--- config.mk ---
export PLATFORM = ihp-sg13g2
export DESIGN_NAME = fetch_unit
export DESIGN_NICKNAME = d
export VERILOG_FILES = /design/src/rtl/fetch_unit.sv
export SDC_FILE = /design/constraint.sdc
export NUM_CORES = 1
export LEC_CHECK = 0
export BUFFER_PORTS_ARGS = -buffer_cell sg13g2_buf_4
export CAP_MARGIN = 15
export CORE_MARGIN = 20
export CORE_UTILIZATION = 45
export CTS_BUF_LIST = sg13g2_buf_16
export DETAILED_ROUTE_END_ITERATION = 16
export GPL_TIMING_DRIVEN = 1
export PLACE_DENSITY = 0.75
export REMOVE_ABC_BUFFERS = 1
export SETUP_SLACK_MARGIN = 0.5
export SYNTH_ARGS = -nofsm -noshare
export SYNTH_HDL_FRONTEND = slang
export SYNTH_SLANG_ARGS = --single-unit
--- constraint.sdc ---
create_clock -name clk -period 3.5 [get_ports clk]
set_clock_uncertainty 0.05 [all_clocks]
set_input_delay 0.875 -clock clk [delete_from_list [all_inputs] [get_ports clk]]
set_output_delay 0.875 -clock clk [all_outputs]
set_load 0.1 [all_outputs]
--- src/rtl/fetch_unit.sv ---
`default_nettype none
// ============================================================================
// Module   : fetch_unit
// Purpose  : Instruction-fetch stage. Issues the current PC to a
//            variable-latency instruction memory, hands the returned word back
//            to pc_register (holding it while a fetch is outstanding), latches
//            the IF/ID register, honours stall/flush and stops after an HLT.
// Ports    : clk, rst_n (async, active-low)
//            pc, pc_plus_two            - from pc_register
//            stall, flush               - from hazard control
//            imem_req, imem_addr        - request to instruction memory
//            imem_data, imem_valid      - response from instruction memory
//            fetch_instruction, pc_hold - back to pc_register
//            if_id_instruction, if_id_pc_plus_two, if_id_valid - IF/ID register
//            halted                     - fetch stopped on HLT
//            fetch_wait_cycles          - only with FETCH_PERF_CNT_EN defined
// Options  : FETCH_PERF_CNT_EN - adds a saturating count of cycles spent in
//            WAIT, DRAIN or HOLD.
// Revision : 1.0 - initial release
// ============================================================================
module fetch_unit #(
    parameter logic [3:0]  HLT_OPCODE   = 4'hF,
    parameter logic [15:0] BUBBLE_INSTR = 16'h0000
) (
    input  logic        clk,
    input  logic        rst_n,
    input  logic [15:0] pc,
    input  logic [15:0] pc_plus_two,
    input  logic        stall,
    input  logic        flush,
    output logic        imem_req,
    output logic [15:0] imem_addr,
    input  logic [15:0] imem_data,
    input  logic        imem_valid,
    output logic [15:0] fetch_instruction,
    output logic        pc_hold,
    output logic [15:0] if_id_instruction,
    output logic [15:0] if_id_pc_plus_two,
    output logic        if_id_valid,
`ifdef FETCH_PERF_CNT_EN
    output logic [15:0] fetch_wait_cycles,
`endif
    output logic        halted
);

    typedef enum logic [2:0] {
        S_REQ   = 3'd0,
        S_WAIT  = 3'd1,
        S_HOLD  = 3'd2,
        S_DRAIN = 3'd3,
        S_HALT  = 3'd4
    } state_t;

    state_t      r_state;
    state_t      w_next_state;
    logic [15:0] r_buf;
    logic        w_deliver;
    logic        w_buffer;
    logic [15:0] w_word;

    always_ff @(posedge clk or negedge rst_n) begin
        if (!rst_n) begin
            r_state <= S_REQ;
        end else begin
            r_state <= w_next_state;
        end
    end

    // Next state plus the deliver/buffer decisions. Flush is checked before
    // stall and imem_valid so that it always wins.
    always_comb begin
        w_next_state = r_state;
        w_deliver    = 1'b0;
        w_buffer     = 1'b0;
        w_word       = r_buf;
        case (r_state)
            S_REQ: begin
                // The request has already gone out, so a flush here must
                // still absorb the response in DRAIN.
                w_next_state = flush ? S_DRAIN : S_WAIT;
            end
            S_WAIT: begin
                if (flush) begin
                    w_next_state = imem_valid ? S_REQ : S_DRAIN;
                end else if (imem_valid) begin
                    if (stall) begin
                        w_buffer     = 1'b1;
                        w_next_state = S_HOLD;
                    end else begin
                        w_deliver = 1'b1;
                        w_word    = imem_data;
                    end
                end
            end
            S_HOLD: begin
                if (flush) begin
                    w_next_state = S_REQ;
                end else if (!stall) begin
                    w_deliver = 1'b1;
                    w_word    = r_buf;
                end
            end
            S_DRAIN: begin
                if (imem_valid) begin
                    w_next_state = S_REQ;
                end
            end
            S_HALT: begin
                if (flush) begin
                    w_next_state = S_REQ;
                end
            end
            default: begin
                w_next_state = S_REQ;
            end
        endcase
        if (w_deliver) begin
            w_next_state = (w_word[15:12] == HLT_OPCODE) ? S_HALT : S_REQ;
        end
    end

    always_ff @(posedge clk or negedge rst_n) begin
        if (!rst_n) begin
            r_buf <= 16'h0000;
        end else if (w_buffer) begin
            r_buf <= imem_data;
        end
    end

    always_ff @(posedge clk or negedge rst_n) begin
        if (!rst_n) begin
            if_id_instruction <= BUBBLE_INSTR;
            if_id_pc_plus_two <= 16'h0000;
            if_id_valid       <= 1'b0;
        end else if (flush) begin
            if_id_instruction <= BUBBLE_INSTR;
            if_id_valid       <= 1'b0;
        end else if (w_deliver) begin
            if_id_instruction <= w_word;
            if_id_pc_plus_two <= pc_plus_two;
            if_id_valid       <= 1'b1;
        end
    end

    // The state register resets to REQ, so the request is masked while reset
    // is held to keep imem_req low during reset.
    assign imem_req          = (r_state == S_REQ) && rst_n;
    assign imem_addr         = pc;
    assign fetch_instruction = w_deliver ? w_word : BUBBLE_INSTR;
    assign pc_hold           = !w_deliver;
    assign halted            = (r_state == S_HALT);

`ifdef FETCH_PERF_CNT_EN
    always_ff @(posedge clk or negedge rst_n) begin
        if (!rst_n) begin
            fetch_wait_cycles <= 16'h0000;
        end else if (((r_state == S_WAIT) || (r_state == S_DRAIN) || (r_state == S_HOLD))
                     && (fetch_wait_cycles != 16'hFFFF)) begin
            fetch_wait_cycles <= fetch_wait_cycles + 16'd1;
        end
    end
`endif

endmodule
`default_nettype wire
## Word-level counts from Yosys, hierarchy flattened

Cells that the tools add are included.

- Flip-flop bits (word level): 52
- Latch bits: 0
- Bits in writable memories: 0
- Memory bits (read-only): 0
- Bits of input ports: 53
- Output and inout port bits: 68
- Word-level logic and storage cells: 50
- Memories: 0

- Add/sub/neg operators: 0
- $mul: 0
- Div/mod/pow operators: 0
- Magnitude comparators: 0
- Eq/ne operators: 9
- Shifts and indexed selects: 0
- Muxes and demuxes: 28
- Bitwise operators: 1
- Reductions and logical operators: 7

Operators with widths:

| operator | count |
|---|---|
| $mux 16 | 7 |
| $mux 3 | 7 |
| $pmux 3 s4 | 1 |
| $mux 1 | 10 |
| $ne 4x4->1 const B | 2 |
| $eq 3x2->1 const B | 2 |
| $eq 4x4->1 const B | 1 |
| $mux 2 | 2 |
| $reduce_and 4->1 | 1 |
| $eq 3x1->1 const B | 1 |
| $eq 3x3->1 const B | 1 |
| $logic_not 3->1 | 1 |
| $ne 3x1->1 const B | 1 |
| $ne 3x3->1 const B | 1 |
| $pmux 1 s2 | 1 |
| $reduce_and 2->1 | 1 |
| $reduce_bool 2->1 | 1 |
| $reduce_or 2->1 | 1 |
| $logic_and 1x1->1 | 1 |
| $logic_not 1->1 | 1 |
| $not 1->1 | 1 |

## Logic depth before layout (Yosys ltp)

Gate-level depths: netlist of the first run.

- Depth in word-level cells: 7
- Gate-level depth with buffers: 7
- Gate-level depth less buffers: 5

## Worst setup path after synthesis of the first run

OpenSTA, ideal clock, no wires.

- Kind: in2out
- Start point: in flush
- End point: out fetch_instruction[10]
- Arrival time: 2483 ps
- Data required time: 2575 ps
- Setup slack: 92 ps
- Stages: 6
- Buffers on the path: 2
- Cells stage by stage: or3_1 > buf_2 > a21oi_2 > inv_1 > buf_1 > a21oi_1

- Word-level cells in the longest chain between the ends: 3
- Elaborated cells on any way between the ends: 6
- Classes of those cells: mux: 6

RTL lines:

| what | RTL line | source |
|---|---|---|
| from (decl) | 30 | `input logic flush,` |
| $mux 1, or another cell as far along | 96 | `if (flush) begin` |
| $pmux 1 s2 or $mux 16 (tied branches) | n/a |  |
| $mux 16 * | 149 | `assign fetch_instruction = w_deliver ? w_word : BUBBLE_INSTR;` |
| to (decl) | 35 | `output logic [15:0] fetch_instruction,` |

Mark *: on every way between the ends. The rest lies on a longest branch, timed or not.

## Worst setup path in the final report of the first run

- Start point: in flush
- End point: out fetch_instruction[14]

Same word-level chain as after synthesis.

==> flow_summary.json, run 1 <==
{
  "outcome": "finished clean",
  "min_period_ns": 2.90,
  "ant_nets": 0,
  "grt_pass1_wl_um": 16700,
  "holdWs_ns": 0.241,
  "synth_seq_area_share": 0.531,
  "synth_top_area_frac": 0.531,
  "synth_area_per_cell_um2": 17.6,
  "drive_gt1_frac": 0.271,
  "arrival_ns": 1.98,
  "ys_seq_elements": 52,
  "postPlaceCellArea_um2": 6040,
  "grt_start_max_net_pins": 9,
  "ff2ff_setup_slack_ns": 2.00,
  "path_clk_slew_ns": 0.02,
  "grt_pass1_vias": 2401,
  "path_class": "in -> out",
  "power_density_nw_per_um2": 440,
  "drv_fanout": 0,
  "track_usage": 0.0748,
  "die_height_um": 143,
  "final_nets": 427,
  "max_stage_delay_ns": 0.19,
  "crit_slowest_cell": "or3_1",
  "setup_viol": 0,
  "gp_congestion": 0.505,
  "synthDistinctLibCells": 24,
  "rsz0062_at_grt": "no",
  "crit_fanout": 8,
  "die_w_um": 143,
  "synth_flop_cell": "dfrbpq_1",
  "synth_warnings": 1,
  "crit_family": "buffers and inverters",
  "finalHoldViolCount": 0,
  "antenna_found_initial": 0,
  "drv_cap": 0,
  "seqCellArea_um2": 2550,
  "cts_tree": "built",
  "root_buffer": "buf_16",
  "finalCritPeriodShare": 0.830,
  "muxShareOfSynthArea": 0.125,
  "cp-start-kind": "input port",
  "diodes": 0,
  "start_util": 0.475,
  "num_tap_cells": 0,
  "synth_area_leaders": "dfrbpq_1, mux2_1, a21oi_1",
  "drt_wl_total_um": 11100,
  "worstPathRequired_ns": 2.57,
  "endpoint_kind": "output pin",
  "fillers": 494,
  "gr-total-overflow": 0,
  "whs_path_depth": 2,
  "path_cells": "buf_4 -> or3_1 -> buf_1 -> nor2_2 -> buf_1 -> nand2_1 -> a21oi_1 -> buf_4",
  "synth_compound_area_frac": 0.0738,
  "design_area_um2": 6500,
  "h-tree-depth": 3,
  "p_leak_uw": 0.279,
  "max_slew_margin": 0.847,
  "synthTopCellsByCount": "dfrbpq_1, a21oi_1, mux2_1, nand2_1, buf_1",
  "port_buffers": 88,
  "insertion_delay_ns": 0.16,
  "multi_input_area_um2": 1950,
  "io_pins": 121,
  "syn_area_um2": 4790,
  "critical_path_buf_inv_count": 4,
  "via_count": 2291,
  "drc_errors": 0,
  "synth_xor_area_frac": 0,
  "slew_viol_final": 0,
  "regToRegStartpoint": "r_state[1]$_DFFE_PN0P_",
  "synth_top_area_cell": "dfrbpq_1",
  "dr.pass1.iters": 4,
  "worstHoldStart": "if_id_valid$_DFFE_PN0P_",
  "max_freq_ghz": 0.344,
  "min_path_type": "reg -> reg",
  "synth_most_common_cell": "dfrbpq_1",
  "clkSinkCount": 52,
  "r2r_cells": 6,
  "r2r_end": "r_buf[13]$_DFFE_PN0P_",
  "core-area_um2": 10100,
  "ir_drop_mv": 6.21,
  "worst_slew_pin_slew_ns": 0.383,
  "setup_ws_ns": 0.597,
  "cts_hold_buf": 0,
  "dieArea_um2": 20500,
  "hold_end": "if_id_valid$_DFFE_PN0P_",
  "dp_hpwl_um": 8950,
  "post_synth_inst_count": 273,
  "row_count": 26,
  "drt_iter0_drc": 160,
  "yosys.area_share.simple": 0.207,
  "avgViaCountPerCell": 6.09,
  "clock_path_buffers": 2,
  "cts_buffers": 9,
  "post-place-ws_ns": 0.572,
  "wl_per_cell_um": 29.4,
  "synth_comb_area_leader": "simple AND/OR/NAND/NOR gates",
  "syn2layout_area_growth_pct": 35.5
}
what timing repair did:
item,4_1_cts,5_1_grt
gates resized for setup,0,1
setup endpoints to repair,0,13
setup buffers,0,3
placed cells by master (no fill, tap or decap), drive strengths merged:
master / n
nor2: 19
nor2b: 2
or2: 2
nor3: 16
nand3: 2
nand3b: 16
nand2: 32
a21oi: 35
o21ai: 1
buf: 132
dfrbpq: 52
a22oi: 2
mux2: 33
or3: 1
nand2b: 17
inv: 10
nor4: 2
and2: 2
worst min-delay path: stages, from the launching register on:
cell and delay [ns]:
dfrbpq_1 0.17, inv_1 0.03, a21oi_1 0.05
logic make-up after synthesis:
| group | count (synthesis) |
|---|---|
| simple gates | 111 |
| flops | 52 |
| buf+inv | 39 |
| compound gates | 38 |
| mux | 33 |
layer usage:
layer	vias to the layer above	global-route usage	wire [um]
Metal5	-	0	0
Metal4	0	0	321
Metal3	44	0.120	5270
Metal2	1088	0.186	5460
Metal1	1159	-	-
how the worst max path moves through the flow:
stage	start	slack, ns	endpoint	depth (start not counted)
6_report	flush	0.60	fetch_instruction[14]	8
4_1_cts	flush	0.56	fetch_instruction[2]	8
3_3_place_gp	imem_valid	0.54	fetch_instruction[10]	7
3_5_place_dp	imem_valid	0.57	fetch_instruction[10]	7
2_1_floorplan	flush	-0.60	fetch_instruction[0]	4
5_1_grt	flush	0.51	fetch_instruction[11]	8
power breakdown:
| group | switching [uW] | internal, uW |
|---|---|---|
| logic | 736 | 369 |
| clock network | 170 | 377 |
| registers | 93.4 | 1110 |
through the flow:
stage           util  TNS (ns)  total power (uW)  cells
6_report       0.644         0              2860    376
5_1_grt        0.644         0              2950    376
4_1_cts        0.641         0              2860    373
3_5_place_dp   0.598         0              2310    360
3_3_place_gp   0.598         0              2290    360
2_1_floorplan      -     -8.95              1970    240
state kept, by name (all words and copies together) (netlist names):
signal,count
if_id_instruction,16
if_id_pc_plus_two,16
r_buf,16
r_state,3
if_id_valid,1
layout make-up:
class / count / area share
timing repair buffer: 123 / 0.237
clock buffer: 9 / 0.0628
multi-input combinational: 182 / 0.300
sequential: 52 / 0.392
inverter: 6 / 0.00503
clock inverter: 4 / 0.00335
No activity file was read; power rests on OpenSTA's default activity.
==> run 2: changes to the inputs <==
--- a/config.mk
+++ b/config.mk
@@ -12,7 +12,7 @@
 export CTS_BUF_LIST = sg13g2_buf_16
 export DETAILED_ROUTE_END_ITERATION = 16
 export GPL_TIMING_DRIVEN = 1
-export PLACE_DENSITY = 0.75
+export PLACE_DENSITY = 0.78
 export REMOVE_ABC_BUFFERS = 1
 export SETUP_SLACK_MARGIN = 0.5
 export SYNTH_ARGS = -nofsm -noshare
==> constraint.sdc (replaced) <==
create_clock -name clk -period 2.6 [get_ports clk]
set_clock_uncertainty 0.05 [all_clocks]
set_input_delay 0.65 -clock clk [delete_from_list [all_inputs] [get_ports clk]]
set_output_delay 0.65 -clock clk [all_outputs]
set_load 0.1 [all_outputs]
==> run 2 against run 1 <==
Effect of this change: first-iteration DRC count unchanged; combinational power increased by 42%; total power up 38%; sequential power is 35% higher; worst hold slack better by 0.0031 ns; sequential share of layout area fell by 3.0 points; cell area up 8.3%; register-to-register slack got worse by 1.1 ns; flip-flop and latch count unchanged; count of clock-buffer cells in the layout is the same; non-clock buffer count is 9 higher; clock power is 35% higher.
==> flow_summary.json, run 2 (synthesis results as in run 1) <==
{
  "outcome": "finished clean",
  "die_height_um": 143,
  "drt_iter0_drc": 160,
  "top_regs": "if_id_instruction x16, if_id_pc_plus_two x16, r_buf x16",
  "drv_fanout": 0,
  "h-tree-depth": 3,
  "final_nets": 436,
  "power_density_nw_per_um2": 559,
  "most-common-layout-cells": "buf_4, dfrbpq_1, mux2_1, buf_1, buf_8",
  "drc_errors": 0,
  "core-area_um2": 10100,
  "max_freq_ghz": 0.461,
  "via_count": 2342,
  "drt-metal2-wl_um": 5740,
  "design_area_um2": 7040,
  "drt_wl_total_um": 11500,
  "grt_pass1_wl_um": 17000,
  "ant_nets": 0,
  "wl_per_cell_um": 29.9,
  "clock_path_buffers": 2,
  "antenna_found_initial": 0,
  "rsz0062_at_grt": "yes",
  "num_tap_cells": 0,
  "worst_slew_pin_slew_ns": 0.249,
  "path_clk_slew_ns": 0.02,
  "top_layer_used": "Metal4",
  "path_class": "in -> out",
  "p_leak_uw": 0.261,
  "die_w_um": 143,
  "endpoint_kind": "output pin",
  "min_path_type": "reg -> reg",
  "cts_hold_buf": 0,
  "clkSinkCount": 52,
  "ir_drop_mv": 3.83,
  "dp_hpwl_um": 8720,
  "final_common_cell": "buf_4",
  "metal4_length_um": 567,
  "grt_start_max_net_pins": 9,
  "row_count": 26,
  "cp-start-kind": "input port",
  "min_period_ns": 2.17,
  "arrival_ns": 1.47,
  "holdWs_ns": 0.244,
  "port_buffers": 88,
  "worstPathRequired_ns": 1.90,
  "gp_congestion": 0.524,
  "wl_metal3_um": 5200,
  "crit_fanout": 7,
  "slew_viol_final": 0,
  "root_buffer": "buf_16",
  "start_util": 0.475,
  "postPlaceCellArea_um2": 6050,
  "dr.pass1.iters": 4,
  "track_usage": 0.0761,
  "max_slew_margin": 0.901,
  "finalHoldViolCount": 0,
  "io_pins": 121,
  "drv_cap": 0,
  "diodes": 0,
  "setup_viol": 0,
  "syn2layout_area_growth_pct": 46.8,
  "drive_gt1_frac": 0.371,
  "insertion_delay_ns": 0.16,
  "gr-total-overflow": 0,
  "final_util": 0.697,
  "grt_pass1_vias": 2399,
  "finalCritPeriodShare": 0.834,
  "dieArea_um2": 20500,
  "cts_buffers": 9,
  "avgViaCountPerCell": 6.08,
  "cts_tree": "built"
}
[run 2: worst max-delay path, cell delays in order]
cell and delay, ns:
buf_16 0.06, or3_1 0.20, nor2_2 0.15, buf_8 0.12, nand2_2 0.05, a21oi_2 0.10
buf_8 0.13
[run 2: repair_timing]
action	in CTS	in global routing
endpoints found under the hold margin	0	0
pin swaps	31	17
endpoints found under the setup margin	17	17
setup buffers	9	2
gates resized for setup	61	7
[run 2: stage by stage]
step                      instances  setup WS [ns]  setup TNS (ns)  power (uW)
after floorplan                 240          -1.05          -15.90        2660
after global placement          361          0.275               0        3080
after detailed placement        361          0.208               0        3100
after CTS                       383          0.458               0        3920
after global routing            385          0.394               0        4080
final                           385          0.432               0        3940
[run 2: per-layer routing]
layer	global-route usage	vias to the layer above
Metal3	0.121	87
Metal4	0	0
Metal1	-	1176
Metal5	0	-
Metal2	0.192	1079
[run 2: worst paths after layout]
check,from,endpoint,slack [ns],cells after the start
setup / recovery,flush,fetch_instruction[1],0.43,7
hold / removal,if_id_valid$_DFFE_PN0P_,if_id_valid$_DFFE_PN0P_,0.24,2
setup reg to reg,r_state[0]$_DFFE_PN0P_,if_id_pc_plus_two[0]$_DFFE_PN0P_,0.89,9
hold reg to reg,if_id_valid$_DFFE_PN0P_,if_id_valid$_DFFE_PN0P_,0.24,2
max in group asynchronous,rst_n,r_buf[0]$_DFFE_PN0P_,0.85,5
min in group asynchronous,rst_n,if_id_pc_plus_two[7]$_DFFE_PN0P_,0.65,1
[run 2: final cells by class]
type / instances / area [um^2]
fillers: 455 / 3060
flip-flops and latches: 52 / 2550
multi-input cells: 182 / 2080
repair buffers: 132 / 1940
clock buffers: 9 / 408
inverters: 6 / 38.1
clock inverters: 4 / 21.8
[run 2: report_power, final]
| group | internal [uW] | switching, uW |
|---|---|---|
| Sequential | 1500 | 128 |
| Combinational | 558 | 1020 |
| Clock | 507 | 228 |
| Total | 2560 | 1370 |
==> run 3: changes to the inputs <==
==> constraint.sdc (replaced) <==
create_clock -name clk -period 1.8 [get_ports clk]
set_clock_uncertainty 0.05 [all_clocks]
set_input_delay 0.45 -clock clk [delete_from_list [all_inputs] [get_ports clk]]
set_output_delay 0.45 -clock clk [all_outputs]
set_load 0.1 [all_outputs]
==> run 3 against run 2 <==
Effect of this change: flip-flop and latch count did not move; die area did not move; clock power rose by 45%; total power rose by 46%; register-to-register slack got worse by 0.42 ns.
==> flow_summary.json, run 3 (synthesis results as in run 1) <==
{
  "insertion_delay_ns": 0.16,
  "grt_pass1_wl_um": 16800,
  "drv_fanout": 0,
  "path_class": "in -> out",
  "finalPower_uw": 5730,
  "metal4_length_um": 195,
  "p_leak_uw": 0.261,
  "track_usage": 0.0748,
  "final_nets": 436,
  "max_slew_margin": 0.921,
  "drive_gt1_frac": 0.416,
  "max_freq_ghz": 0.568,
  "wl_per_cell_um": 29.8,
  "drt_wl_total_um": 11500,
  "crit_fanout": 5,
  "die_w_um": 143,
  "endpoint_kind": "output pin",
  "h-tree-depth": 3,
  "gr-total-overflow": 0,
  "slew_viol_final": 0,
  "drc_errors": 0,
  "clkSinkCount": 52,
  "final_common_cell": "buf_4",
  "drt_iter0_drc": 128,
  "num_tap_cells": 0,
  "gp_congestion": 0.525,
  "power_density_nw_per_um2": 805,
  "fillers": 437,
  "root_buffer": "buf_16",
  "top_regs": "if_id_instruction x16, if_id_pc_plus_two x16, r_buf x16",
  "syn2layout_area_growth_pct": 48.3,
  "port_buffers": 88,
  "diodes": 0,
  "post-place-ws_ns": -0.0569,
  "clock_path_buffers": 2,
  "ant_nets": 0,
  "ir_drop_mv": 25.9,
  "cts_buffers": 9,
  "wl_metal3_um": 5160,
  "final_util": 0.704,
  "avgViaCountPerCell": 5.84,
  "most-common-layout-cells": "buf_4, dfrbpq_1, mux2_1, buf_8, a21oi_1",
  "grt_pass1_vias": 2363,
  "holdWs_ns": 0.250,
  "setup_viol": 0,
  "row_count": 26,
  "finalHoldViolCount": 0,
  "start_util": 0.475,
  "antenna_found_initial": 0,
  "cp-start-kind": "input port",
  "dieArea_um2": 20500,
  "setup_ws_ns": 0.0382,
  "die_height_um": 143,
  "io_pins": 121,
  "tns_ns": 0,
  "dp_hpwl_um": 8710,
  "via_count": 2249,
  "drv_cap": 0,
  "min_path_type": "reg -> reg",
  "min_period_ns": 1.76,
  "core-area_um2": 10100,
  "worstPathRequired_ns": 1.30,
  "grt_start_max_net_pins": 9,
  "worst_slew_pin_slew_ns": 0.198,
  "finalCritPeriodShare": 0.979,
  "dr.pass1.iters": 4,
  "arrival_ns": 1.26,
  "path_clk_slew_ns": 0.02,
  "drt-metal2-wl_um": 6100,
  "cts_tree": "built",
  "outcome": "finished clean",
  "rsz0062_at_grt": "yes"
}
run 3: changes by cell type in the layout (fill, tap and decap cells not counted), moves of 2 or more:
cell	previous run	this run
buf_1	32	18
buf_2	3	13
buf_8	20	28
buf_16	12	10
buf_4	74	72
run 3: area by class of cell:
| cell class | instances | area (um^2) | area share |
|---|---|---|---|
| clock buffer | 9 | 408 | 0.0574 |
| clock inverter | 4 | 21.8 | 0.00306 |
| inverter | 6 | 38.1 | 0.00536 |
| multi-input combinational | 182 | 2090 | 0.294 |
| sequential | 52 | 2550 | 0.359 |
| timing repair buffer | 132 | 2000 | 0.281 |
run 3: metrics by stage:
step | cells | cell area, um^2
after floorplan | 240 | 4530
after global placement | 366 | 6120
after detailed placement | 366 | 6120
after CTS | 381 | 6970
after global routing | 385 | 7110
final | 385 | 7110
run 3: final timing paths:
path                                                    end  slack [ns]  depth (start not counted)              startpoint
max                                    fetch_instruction[1]        0.04                          8                   flush
min                                  r_state[1]$_DFFE_PN0P_        0.25                          1  r_state[2]$_DFFE_PN0P_
max reg2reg                if_id_pc_plus_two[6]$_DFFE_PN0P_        0.47                          6  r_state[2]$_DFFE_PN0P_
min reg2reg                          r_state[1]$_DFFE_PN0P_        0.25                          1  r_state[2]$_DFFE_PN0P_
max in group asynchronous           if_id_valid$_DFFE_PN0P_        0.58                          4                   rst_n
min in group asynchronous  if_id_pc_plus_two[0]$_DFFE_PN0P_        0.45                          1                   rst_n
run 3: worst max-delay path, stage by stage:
cell,delay [ns]
buf_4,0.06
or3_2,0.21
buf_1,0.09
a21oi_2,0.09
inv_4,0.05
buf_2,0.10
a21oi_2,0.09
buf_8,0.12
run 3: timing repair:
| item | in CTS | in global routing |
|---|---|---|
| hold endpoints to repair | 0 | 0 |
| hold buffers | 0 | 0 |
| setup endpoints to repair | 63 | 73 |
| pin swaps | 20 | 7 |
| resized for setup | 66 | 20 |
| setup buffers | 2 | 4 |
run 3: report_power, final:
group | internal [uW] | switching (uW) | total (uW)
sequential | 2160 | 180 | 2340
clock | 733 | 336 | 1070
combinational | 840 | 1480 | 2320
total | 3730 | 1990 | 5730
run 3: metal layers:
metal | share of wire | vias up | track usage
Metal5 | 0 | - | 0
Metal4 | 0.017 | 0 | 0
Metal3 | 0.45 | 33 | 0.117
Metal2 | 0.53 | 1041 | 0.191
Metal1 | - | 1175 | -
